## src/rtl/switch_logic_debounced.sv

```systemverilog
// -----------------------------------------------------------------------------
// switch_logic_debounced
//   Debounces N_SW data switches plus a mode switch, evaluates a sum-of-products
//   (SOP) and an implication-product (IMP) function over the debounced data
//   switches, and drives four registered LEDs in LIVE, HOLD or COUNT mode.
//   The debounced mode switch's rising edge steps the mode LIVE -> HOLD -> COUNT.
//
// Parameters
//   N_SW            data switch count (even, >= 2)
//   DEBOUNCE_LIMIT  consecutive stable cycles needed to accept a change (>= 1)
//
// Ports
//   i_Clk          system clock, rising edge
//   i_Rst_L        asynchronous active-low reset
//   i_Switch       raw data switches (asynchronous)
//   i_Switch_Mode  raw mode switch (asynchronous)
//   o_LED_1..3     function / frozen / counter bits
//   o_LED_4        mode (HOLD) or overflow (COUNT) indicator
// -----------------------------------------------------------------------------
module switch_logic_debounced #(
  parameter int N_SW           = 4,
  parameter int DEBOUNCE_LIMIT = 250000
) (
  input  logic            i_Clk,
  input  logic            i_Rst_L,
  input  logic [N_SW-1:0] i_Switch,
  input  logic            i_Switch_Mode,
  output logic            o_LED_1,
  output logic            o_LED_2,
  output logic            o_LED_3,
  output logic            o_LED_4
);

  localparam int NB = N_SW + 1;
  localparam int H  = N_SW / 2;
  localparam int CW = $clog2(DEBOUNCE_LIMIT + 1);
  // Terminal count is LIMIT-1 so the accepting cycle is the LIMIT-th mismatch.
  localparam logic [CW-1:0] LIM_M1 = CW'(DEBOUNCE_LIMIT - 1);

  typedef enum logic [1:0] {
    MODE_LIVE  = 2'd0,
    MODE_HOLD  = 2'd1,
    MODE_COUNT = 2'd2
  } mode_t;

  logic [NB-1:0] w_raw;
  logic [NB-1:0] r_sync1;
  logic [NB-1:0] r_sync2;
  logic [NB-1:0] r_db;
  logic [CW-1:0] r_db_cnt [NB];

  logic [N_SW-1:0] w_db_sw;
  logic            w_db_mode;
  logic            w_sop;
  logic            w_imp;

  logic            r_mode_prev;
  logic            r_sop_prev;
  logic            w_mode_rise;
  logic            w_sop_rise;

  mode_t           r_state;
  mode_t           w_state_next;
  logic [2:0]      r_ev_cnt;
  logic [2:0]      w_ev_cnt_next;
  logic            r_ovf;
  logic            w_ovf_next;
  logic [3:0]      r_led;
  logic [3:0]      w_led_next;

  assign w_raw = {i_Switch_Mode, i_Switch};

  // Synchroniser and debounce counter, one lane per switch.
  always_ff @(posedge i_Clk or negedge i_Rst_L) begin
    if (!i_Rst_L) begin
      r_sync1 <= '0;
      r_sync2 <= '0;
      r_db    <= '0;
      for (int unsigned i = 0; i < NB; i++) begin
        r_db_cnt[i] <= '0;
      end
    end else begin
      r_sync1 <= w_raw;
      r_sync2 <= r_sync1;
      for (int unsigned i = 0; i < NB; i++) begin
        if (r_sync2[i] != r_db[i]) begin
          if (r_db_cnt[i] == LIM_M1) begin
            r_db[i]     <= r_sync2[i];
            r_db_cnt[i] <= '0;
          end else begin
            r_db_cnt[i] <= r_db_cnt[i] + 1'b1;
          end
        end else begin
          r_db_cnt[i] <= '0;
        end
      end
    end
  end

  assign w_db_sw   = r_db[N_SW-1:0];
  assign w_db_mode = r_db[N_SW];

  // Pair k uses a = d[k], b = d[k+H]; implication direction alternates with k.
  always_comb begin
    w_sop = 1'b0;
    w_imp = 1'b1;
    for (int unsigned k = 0; k < H; k++) begin
      w_sop = w_sop | (w_db_sw[k] & w_db_sw[k+H]);
      if (k % 2 == 0) begin
        w_imp = w_imp & (w_db_sw[k] | ~w_db_sw[k+H]);
      end else begin
        w_imp = w_imp & (w_db_sw[k+H] | ~w_db_sw[k]);
      end
    end
  end

  assign w_mode_rise = w_db_mode & ~r_mode_prev;
  assign w_sop_rise  = w_sop & ~r_sop_prev;

  always_ff @(posedge i_Clk or negedge i_Rst_L) begin
    if (!i_Rst_L) begin
      r_state     <= MODE_LIVE;
      r_mode_prev <= 1'b0;
      r_sop_prev  <= 1'b0;
      r_ev_cnt    <= '0;
      r_ovf       <= 1'b0;
      r_led       <= '0;
    end else begin
      r_state     <= w_state_next;
      r_mode_prev <= w_db_mode;
      r_sop_prev  <= w_sop;
      r_ev_cnt    <= w_ev_cnt_next;
      r_ovf       <= w_ovf_next;
      r_led       <= w_led_next;
    end
  end

  // LEDs are computed from the next state so the LED change lands on the same
  // edge as the mode change; a mode edge takes priority over an SOP edge.
  always_comb begin
    w_state_next  = r_state;
    w_ev_cnt_next = r_ev_cnt;
    w_ovf_next    = r_ovf;
    w_led_next    = r_led;

    if (w_mode_rise) begin
      unique case (r_state)
        MODE_LIVE:  w_state_next = MODE_HOLD;
        MODE_HOLD: begin
          w_state_next  = MODE_COUNT;
          w_ev_cnt_next = '0;
          w_ovf_next    = 1'b0;
        end
        MODE_COUNT: w_state_next = MODE_LIVE;
        default:    w_state_next = MODE_LIVE;
      endcase
    end else if (r_state == MODE_COUNT && w_sop_rise) begin
      w_ev_cnt_next = r_ev_cnt + 3'd1;
      if (r_ev_cnt == 3'd7) begin
        w_ovf_next = 1'b1;
      end
    end

    unique case (w_state_next)
      MODE_LIVE:  w_led_next = {1'b0, w_imp, w_sop, w_sop | w_imp};
      MODE_HOLD:  w_led_next = {1'b1, r_led[2:0]};
      MODE_COUNT: w_led_next = {w_ovf_next, w_ev_cnt_next};
      default:    w_led_next = '0;
    endcase
  end

  assign o_LED_1 = r_led[0];
  assign o_LED_2 = r_led[1];
  assign o_LED_3 = r_led[2];
  assign o_LED_4 = r_led[3];

endmodule

```

## config.mk

```make
export PLATFORM = ihp-sg13g2
export DESIGN_NAME = switch_logic_debounced
export DESIGN_NICKNAME = d
export VERILOG_FILES = /design/src/rtl/switch_logic_debounced.sv
export SDC_FILE = /design/constraint.sdc
export NUM_CORES = 1
export LEC_CHECK = 0
export ABC_CLOCK_PERIOD_IN_PS = 1200
export BUFFER_PORTS_ARGS = -buffer_cell sg13g2_buf_2
export CELL_PAD_IN_SITES_DETAIL_PLACEMENT = 1
export CELL_PAD_IN_SITES_GLOBAL_PLACEMENT = 1
export CORE_UTILIZATION = 46
export CTS_CLUSTER_SIZE = 4
export DETAILED_ROUTE_END_ITERATION = 16
export HOLD_SLACK_MARGIN = 0.06
export PLACE_DENSITY_LB_ADDON = 0.1
export SETUP_SLACK_MARGIN = 0.4
export SLEW_MARGIN = 5
export SYNTH_ARGS = -nofsm -noshare
export SYNTH_HDL_FRONTEND = slang
export SYNTH_SLANG_ARGS = --single-unit
```

## constraint.sdc

```tcl
create_clock -name i_Clk -period 1.2 [get_ports i_Clk]
set_clock_uncertainty 0.15 [all_clocks]
set_input_delay 0.12 -clock i_Clk [delete_from_list [all_inputs] [get_ports i_Clk]]
set_output_delay 0.12 -clock i_Clk [all_outputs]
set_load 0.01 [all_outputs]
```

# Word level (Yosys, flattened, before mapping)
# Cells that the tools add are included.
# totals
regBits	117
in_bits	7
word_cells	81
# classes
addsub	6
eq_ne	15
muxes	20
n_bitwise	13
reduce_logical	8
# ops
cell	count
two-way mux 18 bit	10
adder 18 x 1 -> 18 bit, second input constant	5
equality test 18 bit, second input constant	5
case mux 4 bit (3 select lines)	1
AND reduction 2 bit	5
two-way mux 3 bit	3
bitwise AND 1 bit	5
inequality test 1 bit	5
equality test 2 x 1 -> 1 bit, second input constant	2
equality test 2 bit, second input constant	2
zero test 2 bit	2
two-way mux 1 bit	4
NOT 1 bit	4
OR 1 bit	4
case mux 2 bit (2 select lines)	1
adder 3 x 1 -> 3 bit, second input constant	1
equality test 3 bit, second input constant	1
two-way mux 2 bit	1
logical AND 1 bit	1

# Logic depth before layout (Yosys ltp)
# Gate-level depths: netlist of the first run.
# depth
word_depth	7
ltp_mapped	7
depth_no_buf	4

# Worst setup path before layout of the first run
# No wires, ideal clock.
# synth_path
kind	flip-flop to flip-flop
startpoint	register r_db_cnt[18] (netlist bit)
endpoint	register r_db_cnt[34] (netlist bit)
setup_time_ps	123
t_arrival_ps	977
slack_ps	-51
stages_incl_launch_ff	8
path_buffers	3
cell_sequence	dfrbpq_1 > buf_8 > nand4_1 > buf_4 > or4_1 > buf_2 > or4_1 > a21oi_1
# synth_via
elab_chain_cells	3
# synth_rtl
item	line	source
start, declared	50	logic [CW-1:0] r_db_cnt [NB];
start signal, assigned by index	91	r_db_cnt[i] <= r_db_cnt[i] + 1'b1;
adder 18 x 1 -> 18 bit or equality test 18 bit (tied branches)	91, 87	
two-way mux 18 bit (*)	87	if (r_db_cnt[i] == LIM_M1) begin
two-way mux 18 bit (*)	86	if (r_sync2[i] != r_db[i]) begin
# Every way passes the cells marked *; elsewhere a longest branch is shown, timed or not.
# A chain may end at the register's enable or synchronous reset.

# Final worst setup path of the first run
# layout_path
startpoint	register r_db_cnt[18] (netlist bit)
endpoint	register r_db_cnt[35] (netlist bit)
# The elaborated chain is that of the path after synthesis.

==> summary.md, run 1 <==
| Metric | Value |
|---|---|
| Outcome | complete, but fails checks |
| Violated checks | fanout limit, setup timing |
| GRT Overall Usage | under 10% |
| Max-fanout violation count | 1 |
| First-pass GRT wire length | ~36 mm |
| Synth Area per Inst | about 17 sq um |
| Die area | 35,700 sq um |
| ANT nets after route | 0 |
| Leakage | 514 nW |
| Worst EP arrival | 1.40 ns |
| Final period util | 108% |
| Worst vdd ir | about 7800 uV |
| Seq/Total Area, Yosys | between 50% and 60% |
| Top FF cell, synth | dfrbpq_1 |
| Max H-tree Level | 5 |
| Minimum clock period after layout | ~1.3 ns |
| Drt wl/cell | ~28 microns |
| Gate Count Post-Synth | ~630 |
| Critical path type | reg2reg |
| Tightest Hold Check Type | reg2reg |
| Pwr per Cell Area | 727 nW/um^2 |
| DR iter-0 viols | 310 |
| Crit path max fanout | 5 |
| Via/cell ratio | between 6 and 7 |
| Final WS setup | -0.0983 ns |
| Synth Cell Area | 10,900 sq um |
| Core area | approximately 23,000 sq um |
| Post-route cell area | between 15,000 and 20,000 sq um |
| Synth top area cells | dfrbpq_1 (53%), xnor2_1 (6.7%), nor2_1 (5.9%) |
| Pre-CTS setup slack | -0.0577 ns |
| DRT Pass-1 Iters | 4 |
| Worst skew pair latency | 0.37 ns |
| Area grow syn2layout | 42.2% |
| Nets | around 890 |
| Synth top area share | between 50% and 60% |
| Remaining DRCs | 0 |
| Root Buffer | buf_8 |
| Hold WS | approximately 0.044 ns |
| Critical Path RT | 1.30 ns |
| Final Max Tran Viols | 0 |
| PortBufs | 10 |
| Clock buffer depth | 3 |
| Synth Register Bits | roughly 120 |
| Die height | 189 microns |
| Yosys Warn Count | 1 |
| Most frequent cells after synthesis | dfrbpq_1 (117), nor2_1 (89), xnor2_1 (50) |
| RSZ-0062 raised after global routing | true |
| Distinct cell type count after synthesis | 32 |
| Syn Nets | ~630 |
| GR Overflow Total | 0 |
| Die width | 189 microns |
| Final core occ | between 60% and 70% |
| IO Pins | 11 |
| Sink Count | around 120 |
| Post-Route WL | about 25 mm |
| Well Taps | 0 |
| Initial Util | ~47% |
| Max cap viols | 0 |
| TritonCTS buffer count | just under 50 |
| DR WL Metal4 | 548 microns |
| Initial antenna violation count | 0 |
| Synth area leader | dfrbpq_1 |
| Area after DPL | between 10,000 and 15,000 sq um |
| Placer congestion estimate | approximately 0.45 |
| Most common cell in the netlist | dfrbpq_1 |
| Crit-path cells | buf_8, and4_1, nand3_1, o21ai_1, buf_4, a21oi_1 |
| Vias in the first global route | between 5,000 and 6,000 |
| Total power | roughly 0.011 W |
| Final Hold Fails | 0 |
| Startpoint Class | flop |
| Fraction of layout cells with a size suffix above 1 | 36.5% |
| HPWL Detailed | between 10 and 15 mm |
| Metal3 wire length | between 8 and 9 mm |
| Final setup vio count | 24 |
| CP Capture Type | flop |
| Highest Signal Layer | Metal4 |
| Largest net degree at the start of global routing | 17 |
| Ant diodes | 0 |
| CTS tree | done |
| Slowest CP cell | and4_1 |
| Slew @ Worst Pin | between 0.2 and 0.25 ns |
| Row count | 40 |
| Worst path max stage delay | 0.20 ns |
| Clk pin slew, worst setup/hold paths | 0.02 ns |
| Wl on Metal2 | between 15 and 20 mm |
| Max_slew headroom | about nine tenths |
| Routed vias | approximately 5,500 |
| Max frequency | 770 MHz |
==> final timing paths <==
check,startpoint,endpoint,slack [ns],cells after the start
setup / recovery,r_db_cnt[18]$_DFF_PN0_,r_db_cnt[35]$_DFF_PN0_,-0.1,6
hold / removal,r_sync1[1]$_DFF_PN0_,r_sync2[1]$_DFF_PN0_,0.04,0
setup reg to reg,r_db_cnt[18]$_DFF_PN0_,r_db_cnt[35]$_DFF_PN0_,-0.1,6
hold reg to reg,r_sync1[1]$_DFF_PN0_,r_sync2[1]$_DFF_PN0_,0.04,0
max in group asynchronous,i_Rst_L,r_db_cnt[80]$_DFF_PN0_,0.20,5
min in group asynchronous,i_Rst_L,r_db_cnt[4]$_DFF_PN0_,0.08,4
==> critical path: cells and delay by family (launching register included) <==
family          cells  cell delay (ns)
simple gates        2             0.36
buf+inv             2             0.25
compound gates      2             0.22
flops               1             0.19
==> power breakdown <==
group | total [W] | switching [W] | internal [W]
clock | 0.00556 | 0.00159 | 0.00397
combinational | 0.000325 | 0.000171 | 0.000154
sequential | 0.00536 | 0.0000222 | 0.00534
==> repair_timing <==
item                                   in CTS  in global routing
endpoints found under the hold margin      33                 16
setup endpoints to repair                 110                212
hold buffers                                7                  6
gates resized for setup                   148                 94
pin swaps                                  92                 69
setup buffers                              76                 32
==> area by class of cell <==
| cell class | count | area, sq um |
|---|---|---|
| clock buffer | 49 | 1500 |
| clock inverter | 11 | 59.9 |
| fill | 1368 | 7670 |
| inverter | 24 | 138 |
| multi-input combinational | 433 | 5140 |
| sequential | 117 | 5830 |
| timing repair buffer | 259 | 2810 |
==> flip-flops by register name, summed over array words and instances (netlist names) <==
name and flops:
r_led 4, r_sync1 5, r_mode_prev 1, r_sop_prev 1
r_ev_cnt 3, r_db_cnt 90, r_db 5, r_ovf 1
r_sync2 5, r_state 2
==> cell usage in the layout, fill, tap and decap left out, drive strengths merged, types with 7 or more instances in the layout <==
cell,netlist,layout
xor2,23,23
nand2,27,27
xnor2,50,50
inv,24,35
nor3,17,17
or4,7,7
mux2,9,9
nor2,89,89
nand3,38,38
a21oi,25,25
dlygate4sd3,0,12
and2,7,7
dfrbpq,117,117
o21ai,25,25
nand4,29,29
nor4,27,27
or3,14,14
nor2b,13,13
buf,51,296
==> kinds of logic (layout without fill, tap and decap cells) <==
logic type	after synthesis	count (layout)	share of synthesized area [%]
AO/OA/AOI/OAI	61	61	5.43
XOR/XNOR	73	73	9.73
buffers and inverters	75	343	5.70
flip-flops	117	117	52.7
multiplexers	9	9	1.50
AND/OR/NAND/NOR	290	290	25.0
==> routing by layer <==
metal,vias up,track usage [%]
Metal1,2756,-
Metal2,2625,24.2
Metal3,95,11.6
Metal4,0,0.0376
Metal5,-,0
==> stage by stage <==
stage	std cells	TNS, ns
after floorplan	625	-0.0526
after global placement	712	0
after detailed placement	712	-0.445
after CTS	855	0
after global routing	893	-3.26
final	893	-0.921
Note: power is estimated with default switching activity, not from simulation.
==> run 2, diff against run 1 <==
--- a/config.mk
+++ b/config.mk
@@ -5,11 +5,12 @@
 export SDC_FILE = /design/constraint.sdc
 export NUM_CORES = 1
 export LEC_CHECK = 0
+export ABC_AREA = 1
 export ABC_CLOCK_PERIOD_IN_PS = 1200
 export BUFFER_PORTS_ARGS = -buffer_cell sg13g2_buf_2
 export CELL_PAD_IN_SITES_DETAIL_PLACEMENT = 1
 export CELL_PAD_IN_SITES_GLOBAL_PLACEMENT = 1
-export CORE_UTILIZATION = 46
+export CORE_UTILIZATION = 45
 export CTS_CLUSTER_SIZE = 4
 export DETAILED_ROUTE_END_ITERATION = 16
 export HOLD_SLACK_MARGIN = 0.06
==> run 2 against run 1 <==
Compared with the run above:
- sequential cell count stayed put
- worst hold slack better by 0.0019 ns
- cell count is 6.9% higher
- count of clock-buffer cells in the layout is 2 higher
- combinational power is 4% lower
- register-to-register slack worse by 0.56 ns
- synthesized cell count is 7.4% lower
- the run still ends with fanout limit, setup timing unresolved
- die area is 8.9% lower
- critical path depth is 5 higher
- utilization is 6.5 points higher
- worst setup slack worse by 0.56 ns
- sequential power hardly changed
==> summary.md, run 2 <==
| Metric | Value |
|---|---|
| Outcome | complete, but fails checks |
| Violated checks | fanout limit, setup timing |
| Post-synthesis compound-gate area fraction | 2.48% (-2.9 points) |
| Synth top area cells | dfrbpq_1 (60%), nor2_1 (8.3%), nor3_1 (6.7%) |
| Simple-gate portion of the synthesized area | 29.6% (+4.6 points) |
| Pre-CTS setup slack | -0.371 ns (-0.314 ns) |
| Tightest Hold Check Type | reg2reg |
| Metal3 wire length | 10.1 mm (+13%) |
| Well Taps | 0 (unchanged) |
| Final period util | 155% (+47 points) |
| Critical path type | reg2reg |
| Post-route cell area | 15,300 sq um (-1.3%) |
| Synth Area per Inst | 16.4 sq um (-5.8%) |
| Synth area leader | dfrbpq_1 |
| Crit path max fanout | 6 (+1) |
| Largest family of logic cells by synthesized area | simple AND/OR/NAND/NOR gates |
| RSZ-0062 raised after global routing | true |
| DRT Pass-1 Iters | 4 (unchanged) |
| Max frequency | 538 MHz (-30%) |
| Top FF cell, synth | dfrbpq_1 |
| Ant diodes | 0 (unchanged) |
| DR WL Metal4 | 1.91 mm (+250%) |
| Via/cell ratio | 6.19 (+0.94%) |
| Area after DPL | 11,000 sq um (-6.1%) |
| Synth top area share | 60.3% (+7.7 points) |
| Most frequent cells after synthesis | dfrbpq_1 (117), nor2_1 (108), inv_1 (103) |
| DR iter-0 viols | 461 (+49%) |
| Wl on Metal2 | 18.6 mm (+21%) |
| Core area | 20,800 sq um (-10%) |
| Sw Share | 17.3% (+1.5 points) |
| Row count | 38 (-5.0%) |
| Die height | 180 microns (-4.5%) |
| Seq/Total Area, Yosys | 60.3% (+7.7 points) |
| First-pass GRT wire length | 37.3 mm (+3.2%) |
| Slew @ Worst Pin | 0.312 ns (+0.0896 ns) |
| Remaining DRCs | 0 (unchanged) |
| Nets | 951 (+6.7%) |
| Leakage | 355 nW (-31%) |
| Final setup vio count | 77 (+220%) |
| Die area | 32,500 sq um (-8.9%) |
| Clk pin slew, worst setup/hold paths | 0.03 ns (about the same) |
| Post-synthesis mux area share | 0.382% (-1.1 points) |
| Post-Route WL | 30.7 mm (+23%) |
| Initial Util | 45.6% (-1.4 points) |
| Max H-tree Level | 5 (unchanged) |
| Minimum clock period after layout | 1.86 ns (+0.562 ns) |
| Largest net degree at the start of global routing | 17 (unchanged) |
| Root Buffer | buf_8 |
| Max_slew headroom | 87.5% (-3.6 points) |
| Combinational Power Share | 2.7% (-0.2 points) |
| Distinct cell type count after synthesis | 24 (-25%) |
| ANT nets after route | 0 (unchanged) |
| R2R setup slack | -0.66 ns (-0.56 ns) |
| Critical Path RT | 1.29 ns (about the same) |
| HPWL Detailed | 12.2 mm (-9.5%) |
| Clock share of power | 50.5% (+1.1 points) |
| Routed vias | 5,911 (+7.9%) |
| Yosys Warn Count | 1 (unchanged) |
| Synth Register Bits | 117 (unchanged) |
| Internal | 0.00945 W (-0.13%) |
| Pwr per Cell Area | 749 nW/um^2 (+3.0%) |
| Max-fanout violation count | 1 (unchanged) |
| Xor/xnor share of the synthesized area | 0.764% (-9.0 points) |
| Die width | 180 microns (-4.5%) |
| Initial antenna violation count | 0 (unchanged) |
| Final Hold Fails | 0 (unchanged) |
| CP Capture Type | flop |
| Startpoint Class | flop |
| Reg power frac | 46.8% (-0.9 points) |
| Placer congestion estimate | 0.447 (-1.3%) |
| Syn Nets | 586 (-7.3%) |
| GR Overflow Total | 0 (unchanged) |
| Drt wl/cell | 32.2 microns (+15%) |
| Worst vdd ir | 7960 uV (+2.1%) |
| Sink Count | 117 (unchanged) |
| Most common cell after layout, fill and taps aside | buf_1 |
| IO Pins | 11 (unchanged) |
| GRT Overall Usage | 9.76% (+1.2 points) |
| Synth Cell Area | 9500 sq um (-13%) |
| Vias in the first global route | 5,515 (-1.1%) |
| TritonCTS buffer count | 49 (unchanged) |
| Final WS setup | -0.660 ns (-0.562 ns) |
| Worst EP arrival | 1.95 ns (+0.55 ns) |
| Max cap viols | 0 (unchanged) |
| Switching power of the nets | 0.00198 W (+11%) |
| Most common cell in the netlist | dfrbpq_1 |
| PortBufs | 10 (unchanged) |
| Gate Count Post-Synth | 579 (-7.4%) |
| Most flops, register | r_db_cnt |
| CTS tree | done |
| Fraction of layout cells with a size suffix above 1 | 44.5% (+8.0 points) |
| Clock buffer depth | 3 (unchanged) |
| Worst skew pair latency | 0.37 ns (about the same) |
| Area grow syn2layout | 60.8% |
| Final Max Tran Viols | 0 (unchanged) |
| Commonest non-fill, non-tap cells in the layout | buf_1 (204), dfrbpq_1 (87), buf_2 (78) |
| Max reg flops | 90 (unchanged) |
[run 2: kinds of logic (layout without fill, tap and decap cells)]
kind of cell	after synthesis	count (layout)
compound gates	25	25
xor+xnor	5	5
buf+inv	109	485
flops	117	117
mux	2	2
simple gates	321	321
[run 2: routing by layer]
| layer | up-vias | global-route usage [%] | share of wire (%) |
|---|---|---|---|
| Metal1 | 2705 | - | - |
| Metal2 | 2953 | 28.8 | 61 |
| Metal3 | 246 | 12.1 | 33 |
| Metal4 | 7 | 0.220 | 6.2 |
| Metal5 | - | 0 | 0.13 |
[run 2: worst paths after layout]
kind                                         from                      to  cells past startpoint
max                        r_db_cnt[20]$_DFF_PN0_  r_db_cnt[34]$_DFF_PN0_                     11
min                          r_sync1[4]$_DFF_PN0_    r_sync2[4]$_DFF_PN0_                      0
max reg2reg                r_db_cnt[20]$_DFF_PN0_  r_db_cnt[34]$_DFF_PN0_                     11
min reg2reg                  r_sync1[4]$_DFF_PN0_    r_sync2[4]$_DFF_PN0_                      0
max in group asynchronous                 i_Rst_L    r_sync1[1]$_DFF_PN0_                      4
min in group asynchronous                 i_Rst_L  r_db_cnt[66]$_DFF_PN0_                      2
[run 2: worst max-delay path, cell delays in order, from the launching register on]
cell and delay, ns:
dfrbpq_1 0.21, inv_2 0.05, nor3_2 0.13, nand4_1 0.12, buf_2 0.11, nor3_2 0.12
nand4_1 0.23, nor3_2 0.25, nand3_1 0.16, nand2_1 0.07, nand2_2 0.06, nor2b_1 0.08
[run 2: final cells by class]
| cell class | count | area, sq um |
|---|---|---|
| fillers | 1288 | 5540 |
| clock inverters | 11 | 59.9 |
| repair buffers | 319 | 3100 |
| inverters | 104 | 748 |
| clock buffers | 51 | 1520 |
| multi-input cells | 353 | 4070 |
| flip-flops and latches | 117 | 5790 |
[run 2: through the flow]
step / total power, W / std cells / hold slack, ns / util, % / setup TNS [ns]
floorplan: 0.00545 / 579 / 0.00223 / - / -7.88
global placement: 0.00556 / 744 / 0.0346 / 53.0 / -7.71
detailed placement: 0.00557 / 744 / 0.0348 / 53.0 / -9.96
CTS: 0.0112 / 893 / 0.0448 / 68.2 / -12.85
global route: 0.0117 / 955 / 0.0393 / 73.4 / -35.18
finish: 0.0114 / 955 / 0.0455 / 73.4 / -28.85
[run 2: power groups by stage]
| stage | registers, W | clock network, W | logic [W] |
|---|---|---|---|
| floorplan | 0.00538 | 0 | 0.0000686 |
| global placement | 0.00538 | 0 | 0.000185 |
| detailed placement | 0.00538 | 0 | 0.000190 |
| CTS | 0.00534 | 0.00561 | 0.000249 |
| global route | 0.00535 | 0.00601 | 0.000334 |
| finish | 0.00535 | 0.00578 | 0.000311 |
[run 2: what timing repair did]
item | 4_1_cts | 5_1_grt
hold buffers | 7 | 1
gates resized for setup | 183 | 123
endpoints found under the setup margin | 109 | 224
endpoints found under the hold margin | 28 | 20
setup buffers | 80 | 62
pin swaps | 66 | 65
==> run 3, diff against run 2 <==
--- a/config.mk
+++ b/config.mk
@@ -16,6 +16,7 @@
 export HOLD_SLACK_MARGIN = 0.06
 export PLACE_DENSITY_LB_ADDON = 0.1
 export SETUP_SLACK_MARGIN = 0.4
+export SKIP_CTS_REPAIR_TIMING = 1
 export SLEW_MARGIN = 5
 export SYNTH_ARGS = -nofsm -noshare
 export SYNTH_HDL_FRONTEND = slang
==> run 3 against run 2 <==
Compared with the run above:
- the flow still finishes with violations (fanout limit, setup timing)
- sequential power hardly changed
- die area did not move
- global-route usage fell by 2.2 points
- register-to-register slack worse by 0.03 ns
- power down 1.6%
- clock power shrank 3%
- worst setup slack worse by 0.028 ns
- critical endpoint unchanged
- highest routed layer is now Metal4
==> summary.md, run 3 (same netlist as run 2, synthesis figures left out) <==
| Metric | Value |
|---|---|
| Outcome | complete, but fails checks |
| Violated checks | fanout limit, setup timing |
| Area grow syn2layout | 52.5% |
| GR Overflow Total | 0 (unchanged) |
| First-pass GRT wire length | 29.6 mm (-21%) |
| Worst skew pair latency | 0.36 ns (about the same) |
| Fraction of layout cells with a size suffix above 1 | 39.6% (-4.9 points) |
| Critical Path RT | 1.28 ns (about the same) |
| Post-Route WL | 23.7 mm (-23%) |
| Combinational Power Share | 2.4% (-0.3 points) |
| Minimum clock period after layout | 1.89 ns (+0.0282 ns) |
| Placer congestion estimate | 0.447 (unchanged) |
| Reg power frac | 47.5% (+0.7 points) |
| Internal | 0.00943 W (-0.25%) |
| Hold WS | 0.0515 ns (+0.00609 ns) |
| Hold_sp | r_sync1[3]$_DFF_PN0_ |
| Leakage | 402 nW (+13%) |
| Remaining DRCs | 0 (unchanged) |
| Area after DPL | 11,000 sq um (unchanged) |
| Via/cell ratio | 5.81 (-6.1%) |
| Slowest CP cell | nand4_1 |
| PortBufs | 10 (unchanged) |
| DRT Pass-1 Iters | 4 (unchanged) |
| Die height | 180 microns (unchanged) |
| CP startpoint | r_db_cnt[20]$_DFF_PN0_ |
| Ant diodes | 0 (unchanged) |
| GRT Overall Usage | 7.53% (-2.2 points) |
| Most flops, register | r_db_cnt |
| Post-route cell area | 14,500 sq um (-5.2%) |
| CP Capture Type | flop |
| Core area | 20,800 sq um (unchanged) |
| Max frequency | 530 MHz (-1.5%) |
| Final core occ | 69.6% (-3.8 points) |
| Drt wl/cell | 26.2 microns (-19%) |
| Max-fanout violation count | 1 (unchanged) |
| Pwr per Cell Area | 777 nW/um^2 (+3.7%) |
| Most frequent CP cell | nor3_2 |
| HPWL Detailed | 12.2 mm (unchanged) |
| Slew @ Worst Pin | 0.307 ns (-0.00546 ns) |
| Max reg flops | 90 (unchanged) |
| Max H-tree Level | 5 (unchanged) |
| RSZ-0062 raised after global routing | true |
| Most common cell after layout, fill and taps aside | buf_1 |
| Initial antenna violation count | 0 (unchanged) |
| R2R Path Start | r_db_cnt[20]$_DFF_PN0_ |
| Die area | 32,500 sq um (unchanged) |
| CP Buf/Inv Count | 1 (-1) |
| Worst vdd ir | 12,300 uV (+54%) |
| Final Max Tran Viols | 0 (unchanged) |
| Crit-path cells | inv_1, nor3_2, nand4_1, nor3_2, nand4_1, nor3_2, nand3_1, nand2_1, nand2_1, nor2b_1 |
| Startpoint Class | flop |
| Final Hold Fails | 0 (unchanged) |
| TritonCTS buffer count | 49 (unchanged) |
| Tightest Hold Check Type | reg2reg |
| Pre-CTS setup slack | -0.371 ns (unchanged) |
| Commonest non-fill, non-tap cells in the layout | buf_1 (186), dfrbpq_1 (90), inv_1 (70) |
| Clk pin slew, worst setup/hold paths | 0.03 ns (about the same) |
| Sw Share | 16.2% (-1.2 points) |
| Final WS setup | -0.688 ns (-0.0282 ns) |
| IO Pins | 11 (unchanged) |
| DR iter-0 viols | 306 (-34%) |
| Well Taps | 0 (unchanged) |
| Switching power of the nets | 0.00182 W (-8.2%) |
| Clock buffer depth | 3 (unchanged) |
| Initial Util | 45.6% (unchanged) |
| CTS tree | done |
| Vias in the first global route | 4,938 (-10%) |
| Clock share of power | 50.1% (-0.4 points) |
| Crit path max fanout | 6 (unchanged) |
| CP delay by family, top | simple AND/OR/NAND/NOR gates |
| Critical path type | reg2reg |
| Final period util | 157% (+2.3 points) |
| Largest net degree at the start of global routing | 17 (unchanged) |
| Max cap viols | 0 (unchanged) |
| ANT nets after route | 0 (unchanged) |
| Worst path max stage delay | 0.22 ns (-0.03 ns) |
| Max_slew headroom | 87.8% (+0.22 points) |
| Final setup vio count | 71 (-7.8%) |
| Sink Count | 117 (unchanged) |
| Nets | 903 (-5.0%) |
| Die width | 180 microns (unchanged) |
| Root Buffer | buf_8 |
| Row count | 38 (unchanged) |
| Worst EP arrival | 1.97 ns (+0.02 ns) |
| Routed vias | 5,271 (-11%) |
[run 3: final timing paths]
path	cells past startpoint	to	slack [ns]
max	10	r_db_cnt[34]$_DFF_PN0_	-0.69
min	0	r_sync2[3]$_DFF_PN0_	0.05
max reg2reg	10	r_db_cnt[34]$_DFF_PN0_	-0.69
min reg2reg	0	r_sync2[3]$_DFF_PN0_	0.05
max in group asynchronous	4	r_db_cnt[31]$_DFF_PN0_	0.11
min in group asynchronous	3	r_db_cnt[44]$_DFF_PN0_	0.32
[run 3: cell type report]
class | count | area (sq um)
Inverter | 104 | 702
Clock buffer | 51 | 1520
Multi-Input combinational cell | 353 | 3930
Fill cell | 1290 | 6330
Timing Repair Buffer | 271 | 2490
Sequential cell | 117 | 5780
Clock inverter | 11 | 59.9
[run 3: layer usage]
metal   wire, microns  GRT usage, %
Metal2          14600          20.5
Metal5              0             0
Metal3           8460          10.7
Metal4            661        0.0686
[run 3: metrics by stage]
stage | setup TNS, ns | total power, W | std cells
after floorplan | -7.88 | 0.00545 | 579
after global placement | -7.71 | 0.00556 | 744
after detailed placement | -9.96 | 0.00557 | 744
after CTS | -11.63 | 0.0111 | 806
after global routing | -25.10 | 0.0115 | 907
final | -18.22 | 0.0113 | 907
[run 3: power groups by stage]
stage          combinational, W  clock, W  sequential [W]
2_1_floorplan         0.0000686         0         0.00538
3_3_place_gp           0.000185         0         0.00538
3_5_place_dp           0.000190         0         0.00538
4_1_cts                0.000193   0.00561         0.00534
5_1_grt                0.000295   0.00587         0.00535
6_report               0.000271   0.00563         0.00535
